**config.mk**
```make
export PLATFORM = asap7
export DESIGN_NAME = pid_seq_ctrl
export DESIGN_NICKNAME = d
export VERILOG_FILES = /design/src/rtl/pid_seq_ctrl.sv
export SDC_FILE = /design/constraint.sdc
export NUM_CORES = 1
export LEC_CHECK = 0
export BUFFER_PORTS_ARGS = -buffer_cell BUFx2_ASAP7_75t_R
export CORE_AREA = 0.5 0.5 4.6 4.8
export CORNER = TC
export DETAILED_ROUTE_END_ITERATION = 8
export DIE_AREA = 0 0 5.1 5.3
export GPL_TIMING_DRIVEN = 0
export HOLD_SLACK_MARGIN = 8.0
export MAX_ROUTING_LAYER = M5
export PLACE_DENSITY_LB_ADDON = 0.2
export SYNTH_ARGS = -nofsm -noshare
export SYNTH_HDL_FRONTEND = slang
export SYNTH_SLANG_ARGS = --single-unit
```
**constraint.sdc**
```tcl
# times in ps, capacitances in fF
create_clock -name clk -period 180 [get_ports clk]
set_clock_uncertainty 5 [all_clocks]
set_input_delay 9 -clock clk [delete_from_list [all_inputs] [get_ports clk]]
set_output_delay 9 -clock clk [all_outputs]
set_load 2 [all_outputs]
```
**src/rtl/pid_seq_ctrl.sv**
```systemverilog
// Control-path sequencer for the PID datapath: turns each sample tick into load strobes and multiplier selects.
// Define PID_SEQ_DERIV_EN to build the derivative (MUL_D) step; without it the sequence is P, I only.
module pid_seq_ctrl #(
  parameter int MUL_LAT = 2,  // 1..15
  parameter int CNT_W   = 4   // 2**CNT_W > MUL_LAT
) (
  input  logic       clk,
  input  logic       rst,
  input  logic       run,
  input  logic       sample_tick,
  input  logic       ovr_clr,
  output logic       en_err,
  output logic       en_integ,
  output logic       acc_clr,
  output logic       en_acc,
  output logic       en_prev,
  output logic       en_out,
  output logic [1:0] mul_sel,
  output logic       busy,
  output logic       done,
  output logic       overrun
);

  typedef enum logic [2:0] {
    IDLE,
    LOAD,
    INTEG,
    MUL_P,
    MUL_I,
`ifdef PID_SEQ_DERIV_EN
    MUL_D,
`endif
    UPDATE
  } state_e;

  localparam logic [CNT_W-1:0] LAST_CNT = CNT_W'(MUL_LAT - 1);

  state_e           state_q, state_d;
  logic [CNT_W-1:0] cnt_q, cnt_d;
  logic             ovr_q, ovr_d;
  logic             mul_last;

  // NOTE: state holds with <= so every flop samples the pre-edge value; reset is synchronous, inside the clocked block.
  always_ff @(posedge clk) begin
    if (rst) begin
      state_q <= IDLE;
      cnt_q   <= '0;
      ovr_q   <= 1'b0;
    end else begin
      state_q <= state_d;
      cnt_q   <= cnt_d;
      ovr_q   <= ovr_d;
    end
  end

  assign mul_last = (cnt_q == LAST_CNT);

  // NOTE: every always_comb output gets a default first, so no path leaves a value unassigned and no latch is inferred.
  always_comb begin
    state_d = state_q;
    cnt_d   = '0;
    ovr_d   = ovr_q;

    // A tick that arrives while a sequence is running is dropped and flagged; set beats clear.
    if (sample_tick && (state_q != IDLE)) begin
      ovr_d = 1'b1;
    end else if (ovr_clr) begin
      ovr_d = 1'b0;
    end

    unique case (state_q)
      IDLE:   if (run && sample_tick) state_d = LOAD;
      LOAD:   state_d = INTEG;
      INTEG:  state_d = MUL_P;
      MUL_P: begin
        if (mul_last) state_d = MUL_I;
        else          cnt_d   = cnt_q + 1'b1;
      end
      MUL_I: begin
`ifdef PID_SEQ_DERIV_EN
        if (mul_last) state_d = MUL_D;
`else
        if (mul_last) state_d = UPDATE;
`endif
        else          cnt_d   = cnt_q + 1'b1;
      end
`ifdef PID_SEQ_DERIV_EN
      MUL_D: begin
        if (mul_last) state_d = UPDATE;
        else          cnt_d   = cnt_q + 1'b1;
      end
`endif
      UPDATE: state_d = IDLE;
      default: state_d = IDLE;
    endcase
  end

  // Moore outputs: decoded from the state register and counter only.
  always_comb begin
    en_err   = 1'b0;
    en_integ = 1'b0;
    acc_clr  = 1'b0;
    en_acc   = 1'b0;
    en_prev  = 1'b0;
    en_out   = 1'b0;
    mul_sel  = 2'd0;
    done     = 1'b0;

    unique case (state_q)
      LOAD: begin
        en_err  = 1'b1;
        acc_clr = 1'b1;
      end
      INTEG: en_integ = 1'b1;
      MUL_P: begin
        mul_sel = 2'd0;
        en_acc  = mul_last;
      end
      MUL_I: begin
        mul_sel = 2'd1;
        en_acc  = mul_last;
      end
`ifdef PID_SEQ_DERIV_EN
      MUL_D: begin
        mul_sel = 2'd2;
        en_acc  = mul_last;
      end
`endif
      UPDATE: begin
`ifdef PID_SEQ_DERIV_EN
        en_prev = 1'b1;
`endif
        en_out  = 1'b1;
        done    = 1'b1;
      end
      default: ;
    endcase
  end

  assign busy    = (state_q != IDLE);
  assign overrun = ovr_q;

endmodule

```
==> results.py, run 1 <==
metrics = {
    "routing": {
        "drc": 0,
        "drt_iter0_drc": 6,
        "dr_total_vias": 605,
        "wl_um": 126,
        "postRouteAntennaNets": 0,
        "dr_wl_m4_um": 7,
        "vias_per_cell": 4.802,
        "dr.pass1.iters": 2,
        "dr_wl_m3_um": 59,
        "drt-m2-wl_um": 53,
        "wire_per_inst_um": 1.000,
    },
    "timing": {
        "grt_setup_unrepaired": "true",
        "fin_crit_sh": 1.158,
        "finalMaxSlewViolations": 0,
        "finalHoldViolCount": 0,
        "post-route-min-period_ps": 208.5,
        "timing.fmax_mhz": 4795,
        "tns_ps": -272.9,
        "worst_slack_ps": -28.53,
        "relSlewSlack": 0.8655,
        "tightest_slew_ps": 43.05,
        "setup_viol": 16,
    },
    "job": {
        "cap_viol_max_count": 0,
    },
    "final_layout": {
        "final_nets": 102,
        "n_antenna_cell": 0,
        "fill_cells": 85,
        "drive_above_1_share": 0.6354,
        "area_growth_pct": 76.83,
    },
    "power": {
        "cellLeakagePower_uw": 0.01296,
        "power_density_nw_per_um2": 13200,
        "ir_worst_vdd_v": 0.003729,
    },
    "clock_network": {
        "cts_made_buffers": 3,
        "clk_pin_slew_ps": 16,
        "clock_sinks": 8,
        "htree_levels": 1,
        "cts_root_buf": "BUFx2",
        "clk_path_buf_depth": 2,
        "cts_tree": "built",
        "clk-insertion-delay-late_ps": 39,
    },
    "floorplanning": {
        "ios": 16,
        "die-area_um2": 27.03,
        "core_area_um2": 16.40,
        "fp-row-count": 15,
        "initial_core_util": 0.3876,
        "die_w_um": 5.100,
        "die_h_um": 5.300,
    },
    "setup_path": {
        "start_kind": "flop",
        "cp_max_fo": 4,
        "critPathRequiredTime_ps": 166,
        "crit_type": "reg -> out",
        "critPathCaptureType": "primary output",
        "worstRegToRegCells": 5,
        "worstPathArrival_ps": 195,
    },
    "global_routing": {
        "grt_pass1_vias": 566,
        "grt_pass1_wl_um": 217,
        "grt.total_usage": 0.08516,
        "grt_start_max_net_pins": 8,
        "overflow": 0,
    },
    "synthesis": {
        "synthFlopType": "DFFHQNx1",
        "ys_top_cells_by_area": "DFFHQNx1, AND3x1, AND2x2",
        "syn_inst": 56,
        "yosysWarnings": 1,
        "ys_top_cells_by_count": "INVx1, DFFHQNx1, AND3x1, AND2x2, BUFx2",
        "async_flop_share": 0,
        "yosysSeqAreaShare": 0.3670,
        "synth.distinct_cells": 20,
        "ys_ff_latch": 8,
        "netlist_area_um2": 6.357,
        "synth_top_area_share": 0.3670,
        "synth_most_common_cell": "INVx1",
        "syn-mean-instance-area_um2": 0.1135,
        "yosysTopAreaCell": "DFFHQNx1",
    },
    "placed_design": {
        "pre_cts_ws_ps": -22.98,
        "place.detailed.hpwl_um": 79.70,
        "place_congestion": 0.5266,
        "port_buffers": 13,
    },
    "status": {
        "status": "finished, violations left",
        "violations": "negative setup slack",
    },
    "worst_hold_path": {
        "whs_path_depth": 4,
        "hold_path_class": "in -> reg",
    },
}
-- through the flow --
stage / utilization / cell area, um2 / hold slack (ps) / cells / power [uW]
detailed placement: 0.5022 / 8.238 / 22.71 / 100 / 89.13
CTS: 0.6320 / 10.37 / 11.18 / 121 / 141.9
finish: 0.6853 / 11.24 / 8.801 / 126 / 148.4
global route: 0.6853 / 11.24 / 9.739 / 126 / 152.9
floorplan: - / 6.415 / -2.461 / 57 / 81.02
global placement: 0.5022 / 8.238 / 22.32 / 100 / 88.98
-- path summary, 6_finish.rpt --
check                                                to  slack (ps)                    start
worst min-delay path            state_q[0]$_SDFFE_PP0P_           9                      rst
worst max register to register      cnt_q[1]$_SDFF_PP0_         -17  state_q[0]$_SDFFE_PP0P_
worst max-delay path                             en_acc         -29  state_q[2]$_SDFFE_PP0P_
worst min register to register     overrun$_SDFFE_PP0P_          65     overrun$_SDFFE_PP0P_
-- routing by layer --
metal / share of wire / track usage
M7: 0 / -
M6: 0 / -
M5: 0.040 / 0.02496
M4: 0.056 / 0.02478
M3: 0.47 / 0.1200
M2: 0.42 / 0.1536
-- cell families (layout without fill, tap and decap cells) --
family | Yosys count | in the layout | synth area share
simple gates | 22 | 22 | 0.3142
compound gates | 8 | 8 | 0.1330
buf+inv | 15 | 54 | 0.1284
xor+xnor | 2 | 2 | 0.05046
other cells | 1 | 2 | 0.006881
flops | 8 | 8 | 0.3670
-- registers in the layout, indices dropped and copies added, names as in the netlist --
name and cells:
state_q 3, cnt_q 4, overrun 1
-- power by group --
part | switching, uW | leakage [uW] | internal (uW) | total (uW)
sequential | 3.03 | 0.00188 | 56.5 | 59.6
combinational | 18.6 | 0.0108 | 28.4 | 47.0
clock | 19.4 | 0.000273 | 22.4 | 41.8
total | 41.0 | 0.0130 | 107 | 148
-- cell usage in the layout, fill, tap and decap left out --
master | synthesis | routed
AND3x1 | 6 | 6
AND5x2 | 0 | 1
OA21x2 | 2 | 2
BUFx2 | 4 | 17
AOI22x1 | 1 | 1
TIELOx1 | 1 | 2
AOI21x1 | 2 | 2
XNOR2x2 | 1 | 1
INVx2 | 1 | 2
INVx3 | 1 | 1
NOR2x1 | 2 | 2
AND2x4 | 0 | 2
OR4x1 | 1 | 1
AND4x2 | 1 | 1
INVx1 | 9 | 8
NAND2x1 | 3 | 1
BUFx6f | 0 | 5
AND2x2 | 5 | 3
OR3x1 | 3 | 3
DFFHQNx1 | 8 | 6
XOR2x2 | 1 | 1
NAND2x2 | 0 | 2
AO21x1 | 3 | 3
DFFHQNx2 | 0 | 2
BUFx3 | 0 | 21
-- area by class of cell --
class	count	area (um2)	share of cell area
Inverter	11	0.5395	0.04799
Tie cell	2	0.08748	0.007782
Buffer	4	0.3208	0.02853
Clock buffer	4	0.2916	0.02594
Tap cell	30	0.8748	0.07782
Timing Repair Buffer	35	3.193	0.2840
Sequential cell	8	2.362	0.2101
Multi-Input combinational cell	32	3.572	0.3178
-- critical path, cell delays in order (launching register included) --
cell and delay [ps]:
DFFHQNx2 66, INVx3 16, OR3x1 39, AOI21x1 14
BUFx3 21
-- what timing repair did --
action	in CTS	in global routing
endpoints found under the setup margin	15	16
hold buffers	6	0
hold endpoints to repair	6	0
setup buffers	11	6
gates resized for setup	15	9
pin swaps	8	7
Note: power is estimated with default switching activity, not from simulation.
==> run 2: changes to the inputs <==
--- a/config.mk
+++ b/config.mk
@@ -6,9 +6,10 @@
 export NUM_CORES = 1
 export LEC_CHECK = 0
+export ABC_AREA = 1
 export BUFFER_PORTS_ARGS = -buffer_cell BUFx2_ASAP7_75t_R
-export CORE_AREA = 0.5 0.5 4.6 4.8
+export CORE_MARGIN = 0.5
+export CORE_UTILIZATION = 46
 export CORNER = TC
 export DETAILED_ROUTE_END_ITERATION = 8
-export DIE_AREA = 0 0 5.1 5.3
 export GPL_TIMING_DRIVEN = 0
 export HOLD_SLACK_MARGIN = 8.0
--- a/constraint.sdc
+++ b/constraint.sdc
@@ -4,3 +4,3 @@
 set_input_delay 9 -clock clk [delete_from_list [all_inputs] [get_ports clk]]
 set_output_delay 9 -clock clk [all_outputs]
-set_load 2 [all_outputs]
+set_load 5 [all_outputs]
==> run 2 against run 1 <==
The run still ends with negative setup slack unresolved. Highest routed layer unchanged. Largest cell class unchanged. Critical path type unchanged. Combinational power rose to 5.3 times the previous value. Critical path depth up 2. Largest power group is now combinational cells. Clock power down 15%. Die area about the same. Critical endpoint unchanged.
==> results.py, run 2 <==
metrics = {
    "setup_path": {
        "critPathCaptureType": "primary output",
        "start_kind": "flop",
        "r2r-start": "state_q[2]$_SDFFE_PP0P_",
        "cp_num_buf_inv": 2,
        "worstRegToRegCells": 7,
        "crit_family": "simple AND/OR/NAND/NOR gates",
        "max_stage_delay_ps": 53,
        "critPathSlowestCell": "DFFHQNx1",
        "critPathRequiredTime_ps": 166,
        "cp_common_cell": "NOR2x1",
        "crit_chain": "BUFx6f, NAND2x2, NOR2x2, NOR2x1, NOR2x1, BUFx3",
        "regToRegSetupSlack_ps": -28,
        "cp_max_fo": 5,
        "r2r_end": "cnt_q[2]$_SDFF_PP0_",
        "worstPathArrival_ps": 204,
        "crit_type": "reg -> out",
    },
    "worst_hold_path": {
        "hold_path_class": "in -> reg",
        "holdPathEnd": "cnt_q[0]$_SDFF_PP0_",
        "hold_start": "rst",
        "whs_path_depth": 4,
    },
    "power": {
        "cellLeakagePower_uw": 0.01453,
        "comb_power_share": 0.696,
        "internal-power_uw": 203.6,
        "ir_worst_vdd_v": 0.01308,
        "power_frac_clock": 0.099,
        "p_total_uw": 357.5,
        "power_density_nw_per_um2": 27770,
        "p_sw_uw": 153.9,
        "swShare": 0.4304,
        "p_seq_frac": 0.205,
    },
    "status": {
        "status": "finished, violations left",
        "violations": "negative setup slack",
    },
    "final_layout": {
        "drive_above_1_share": 0.5849,
        "final_common_cell": "BUFx3",
        "final_nets": 113,
        "regMostFlops": "cnt_q",
        "area_growth_pct": 58.53,
        "fin_cells": 136,
        "n_antenna_cell": 0,
        "fill_cells": 94,
        "final_cell_mix": "BUFx3, BUFx2, BUFx6f, DFFHQNx1",
        "regArea_um2": 2.333,
        "largest_reg_flops": 4,
        "utilization": 0.7645,
        "multiInputGateArea_um2": 4.826,
    },
    "timing": {
        "setup_viol": 16,
        "post-route-min-period_ps": 218.4,
        "grt_setup_unrepaired": "true",
        "finalHoldViolCount": 0,
        "relSlewSlack": 0.8704,
        "hold_ws_ps": 9.075,
        "timing.fmax_mhz": 4578,
        "tightest_slew_ps": 41.46,
        "worst_slack_ps": -38.45,
        "fin_crit_sh": 1.214,
        "finalMaxSlewViolations": 0,
    },
    "synthesis": {
        "yosysTopAreaCell": "DFFHQNx1",
        "yosysWarnings": 1,
        "synth_top_area_share": 0.2873,
        "synth.distinct_cells": 24,
        "ys_top_cells_by_area": "DFFHQNx1, NAND2x1, NOR2x1",
        "async_flop_share": 0,
        "synthFlopType": "DFFHQNx1",
        "ys_top_cells_by_count": "INVx1, DFFHQNx1, NAND2x1, NOR2x1, BUFx2",
        "synth_most_common_cell": "INVx1",
        "yosysSeqAreaShare": 0.2873,
        "ys_ff_latch": 8,
        "netlist_area_um2": 8.121,
        "syn-mean-instance-area_um2": 0.1177,
        "syn_inst": 69,
    },
    "clock_network": {
        "clk_path_buf_depth": 2,
        "cts_tree": "built",
        "cts_made_buffers": 3,
        "clk-insertion-delay-late_ps": 38,
        "clock_sinks": 8,
        "clk_pin_slew_ps": 16,
        "htree_levels": 1,
        "cts_root_buf": "BUFx2",
    },
    "routing": {
        "drc": 0,
        "dr.pass1.iters": 2,
        "wire_per_inst_um": 1.037,
        "drt_iter0_drc": 1,
        "postRouteAntennaNets": 0,
        "dr_total_vias": 640,
        "wl_um": 141,
        "vias_per_cell": 4.706,
    },
    "floorplanning": {
        "die_w_um": 5.201,
        "die-area_um2": 27.05,
        "initial_core_util": 0.4822,
        "core_area_um2": 16.84,
        "fp-row-count": 15,
        "die_h_um": 5.201,
        "ios": 16,
    },
    "global_routing": {
        "grt.total_usage": 0.09812,
        "grt_start_max_net_pins": 6,
        "grt_pass1_vias": 645,
        "overflow": 0,
        "grt_pass1_wl_um": 251,
    },
    "placed_design": {
        "place.detailed.hpwl_um": 92.30,
        "pre_cts_ws_ps": -42.63,
        "place_congestion": 0.5277,
        "port_buffers": 12,
        "dp_cells": 112,
    },
    "job": {
        "cap_viol_max_count": 0,
    },
}
==> run 2: cell count changes in the layout (fill, tap and decap cells not counted), sizes merged, moves of 2 or more <==
cell / delta
AO21: -2
AND2: -2
OA21: -2
NAND3: +3
NOR2: +8
OAI21: +3
NAND2: +6
OR3: -2
==> run 2: power groups by stage <==
| stage | combinational (uW) | sequential (uW) | clock, uW |
|---|---|---|---|
| floorplan | 155 | 75.4 | 0 |
| global placement | 180 | 75.7 | 0 |
| detailed placement | 181 | 75.9 | 0 |
| CTS | 231 | 73.3 | 36.0 |
| global route | 257 | 73.7 | 37.5 |
| finish | 249 | 73.3 | 35.4 |
==> run 2: worst max path at each step <==
stage / startpoint / endpoint / depth (start not counted)
after global routing: state_q[0]$_SDFFE_PP0P_ / en_acc / 6
after CTS: state_q[0]$_SDFFE_PP0P_ / en_acc / 6
after floorplan: cnt_q[1]$_SDFF_PP0_ / cnt_q[1]$_SDFF_PP0_ / 6
final: state_q[1]$_SDFFE_PP0P_ / en_acc / 6
after global placement: cnt_q[1]$_SDFF_PP0_ / cnt_q[2]$_SDFF_PP0_ / 6
after detailed placement: cnt_q[1]$_SDFF_PP0_ / cnt_q[1]$_SDFF_PP0_ / 6
==> run 2: metrics by stage <==
stage	instance area [um2]	TNS [ps]
CTS	12.47	-358.5
detailed placement	10.28	-181.9
floorplan	8.529	-120.6
global route	12.87	-466.5
finish	12.87	-374.0
global placement	10.28	-177.2
==> run 2: layer usage <==
layer,GRT usage,up-vias,wire (um)
M1,-,278,-
M2,0.1437,324,53
M3,0.1515,28,72
M4,0.03006,10,9
M5,0.04433,0,5
M6,-,0,0
M7,-,-,0
==> run 2: worst reg2reg max path, stage by stage (launching register included) <==
cell and delay [ps]:
DFFHQNx1 53, BUFx6f 23, BUFx6f 20, NOR2x2 12
BUFx3 21, OAI21x1 17, NOR2x2 18, AND3x2 29
==> run 2: kinds of logic (layout without fill, tap and decap cells) <==
family          Yosys count  count (layout)  synth area share
xor+xnor                  1               1           0.01975
simple gates             32              32            0.4129
compound gates            8               8            0.1185
other cells               1               2          0.005386
buf+inv                  19              55            0.1562
flops                     8               8            0.2873
==> run 2: layout make-up <==
| type | count | area share |
|---|---|---|
| tie cells | 2 | 0.006795 |
| multi-input cells | 41 | 0.3749 |
| repair buffers | 33 | 0.2424 |
| plain buffers | 8 | 0.06229 |
| inverters | 11 | 0.04757 |
| flip-flops and latches | 8 | 0.1812 |
| well taps | 30 | 0.06795 |
| clock buffers | 3 | 0.01699 |
==> run 2: what timing repair did <==
action / in CTS / in global routing
gates resized for setup: 21 / 1
pin swaps: 10 / 7
setup buffers: 13 / 4
endpoints found under the setup margin: 15 / 16
endpoints found under the hold margin: 8 / 0
hold buffers: 4 / 0
==> run 3: changes to the inputs <==
- CORE_UTILIZATION: 46 -> 39
==> run 3 against run 2 <==
Worst setup slack better by 2.3 ps. First-iteration DRC count grew to 12 times the previous value. Largest cell class unchanged. Global-route usage is 0.64 points lower. Via count is 1.1% higher. Sequential share of layout area is 0.93 points lower. Sequential cell count stayed put. Critical endpoint unchanged. Register-to-register slack hardly changed. Critical path depth stayed put. Maximum frequency is 1.1% higher. The run still ends with negative setup slack unresolved. Sequential power hardly changed.
==> results.py, run 3 (synthesis gave the netlist of run 2 again) <==
metrics = {
    "timing": {
        "worst_slack_ps": -36.11,
        "relSlewSlack": 0.8858,
        "tightest_slew_ps": 36.55,
        "timing.fmax_mhz": 4627,
        "finalHoldViolCount": 0,
        "fin_crit_sh": 1.201,
        "grt_setup_unrepaired": "true",
        "setup_viol": 16,
        "hold_ws_ps": 9.429,
        "finalMaxSlewViolations": 0,
        "post-route-min-period_ps": 216.1,
    },
    "floorplanning": {
        "fp-row-count": 16,
        "die-area_um2": 30.95,
        "die_h_um": 5.563,
        "initial_core_util": 0.4194,
        "die_w_um": 5.563,
        "core_area_um2": 19.36,
        "ios": 16,
    },
    "clock_network": {
        "htree_levels": 1,
        "clk_path_buf_depth": 2,
        "cts_made_buffers": 3,
        "cts_tree": "built",
        "clk_pin_slew_ps": 16,
        "clk-insertion-delay-late_ps": 37,
        "clock_sinks": 8,
        "cts_root_buf": "BUFx2",
    },
    "placed_design": {
        "place_congestion": 0.5012,
        "place.detailed.hpwl_um": 93.20,
        "dp_cells": 114,
        "pre_cts_ws_ps": -42.99,
        "port_buffers": 12,
    },
    "final_layout": {
        "largest_reg_flops": 4,
        "final_common_cell": "BUFx3",
        "fill_cells": 106,
        "final_cell_mix": "BUFx3, BUFx6f, BUFx2",
        "regMostFlops": "cnt_q",
        "fin_cells": 140,
        "n_antenna_cell": 0,
        "final_nets": 115,
        "multiInputGateArea_um2": 4.957,
        "drive_above_1_share": 0.6019,
        "area_growth_pct": 67.15,
        "regArea_um2": 2.333,
    },
    "routing": {
        "dr_total_vias": 647,
        "wire_per_inst_um": 1.079,
        "drt_iter0_drc": 12,
        "dr.pass1.iters": 2,
        "vias_per_cell": 4.621,
        "postRouteAntennaNets": 0,
        "drc": 0,
        "wl_um": 151,
    },
    "setup_path": {
        "crit_type": "reg -> out",
        "start_kind": "flop",
        "cp_max_fo": 6,
        "worstPathArrival_ps": 202,
        "cp_common_cell": "NOR2x1",
        "max_stage_delay_ps": 53,
        "crit_chain": "BUFx6f, NAND2x2, NOR2x2, NOR2x1, NOR2x1, BUFx3",
        "critPathCaptureType": "primary output",
        "critPathRequiredTime_ps": 166,
        "critPathSlowestCell": "DFFHQNx1",
    },
    "power": {
        "power_density_nw_per_um2": 28890,
        "cellLeakagePower_uw": 0.01569,
        "ir_worst_vdd_v": 0.01489,
    },
    "status": {
        "status": "finished, violations left",
        "violations": "negative setup slack",
    },
    "worst_hold_path": {
        "hold_path_class": "in -> reg",
    },
    "job": {
        "cap_viol_max_count": 0,
    },
    "global_routing": {
        "overflow": 0,
        "grt_start_max_net_pins": 7,
        "grt.total_usage": 0.09176,
        "grt_pass1_wl_um": 250,
        "grt_pass1_vias": 639,
    },
}
-- run 3: cell types whose count changed in the layout (fill, tap and decap cells not counted) --
cell    previous run  this run
NOR3x2             0         1
BUFx3             18        20
BUFx6f             8        13
BUFx4f             2         0
BUFx2             16        13
NOR3x1             1         0
INVx2              2         1
INVx6              0         1
-- run 3: layout make-up --
class / count / area share
buffer: 8 / 0.06982
clock buffer: 3 / 0.01611
inverter: 11 / 0.04941
multi-input combinational: 41 / 0.3652
sequential: 8 / 0.1719
tap: 32 / 0.06874
tie: 2 / 0.006445
timing repair buffer: 35 / 0.2524
-- run 3: path summary, 6_finish.rpt --
check	start	end	slack, ps	cells past startpoint
max	state_q[1]$_SDFFE_PP0P_	en_acc	-36	6
min	ovr_clr	overrun$_SDFFE_PP0P_	9	4
max reg2reg	state_q[1]$_SDFFE_PP0P_	cnt_q[2]$_SDFF_PP0_	-27	7
min reg2reg	cnt_q[1]$_SDFF_PP0_	cnt_q[1]$_SDFF_PP0_	75	3
-- run 3: worst max-delay path, delay by kind of cell (launching register included) --
kind	cells	cell delay (ps)
buf+inv	2	51
flops	1	53
simple gates	4	58
-- run 3: where the power goes --
part	leakage, uW	switching [uW]	internal (uW)	total, uW
sequential	0.00177	4.58	68.7	73.3
combinational	0.0137	140	144	284
clock	0.000205	17.8	17.1	34.8
-- run 3: routing by layer --
layer	wire [um]	GRT usage
M2	54	0.1377
M3	82	0.1494
M4	8	0.01618
M5	5	0.03957
M6	0	-
M7	0	-
-- run 3: timing repair --
item	in CTS	in global routing
gates resized for setup	23	13
endpoints found under the setup margin	15	15
endpoints found under the hold margin	5	0
pin swaps	10	10
setup buffers	15	5
hold buffers	3	0
-- run 3: through the flow --
stage	utilization	total power [uW]	TNS, ps	instance area (um2)
6_report	0.7011	392.1	-330.0	13.57
5_1_grt	0.7011	404.7	-427.4	13.57
4_1_cts	0.6559	358.3	-330.3	12.70
3_5_place_dp	0.5339	256.4	-177.8	10.34
3_3_place_gp	0.5339	256.1	-172.1	10.34
2_1_floorplan	-	230.7	-120.6	8.529
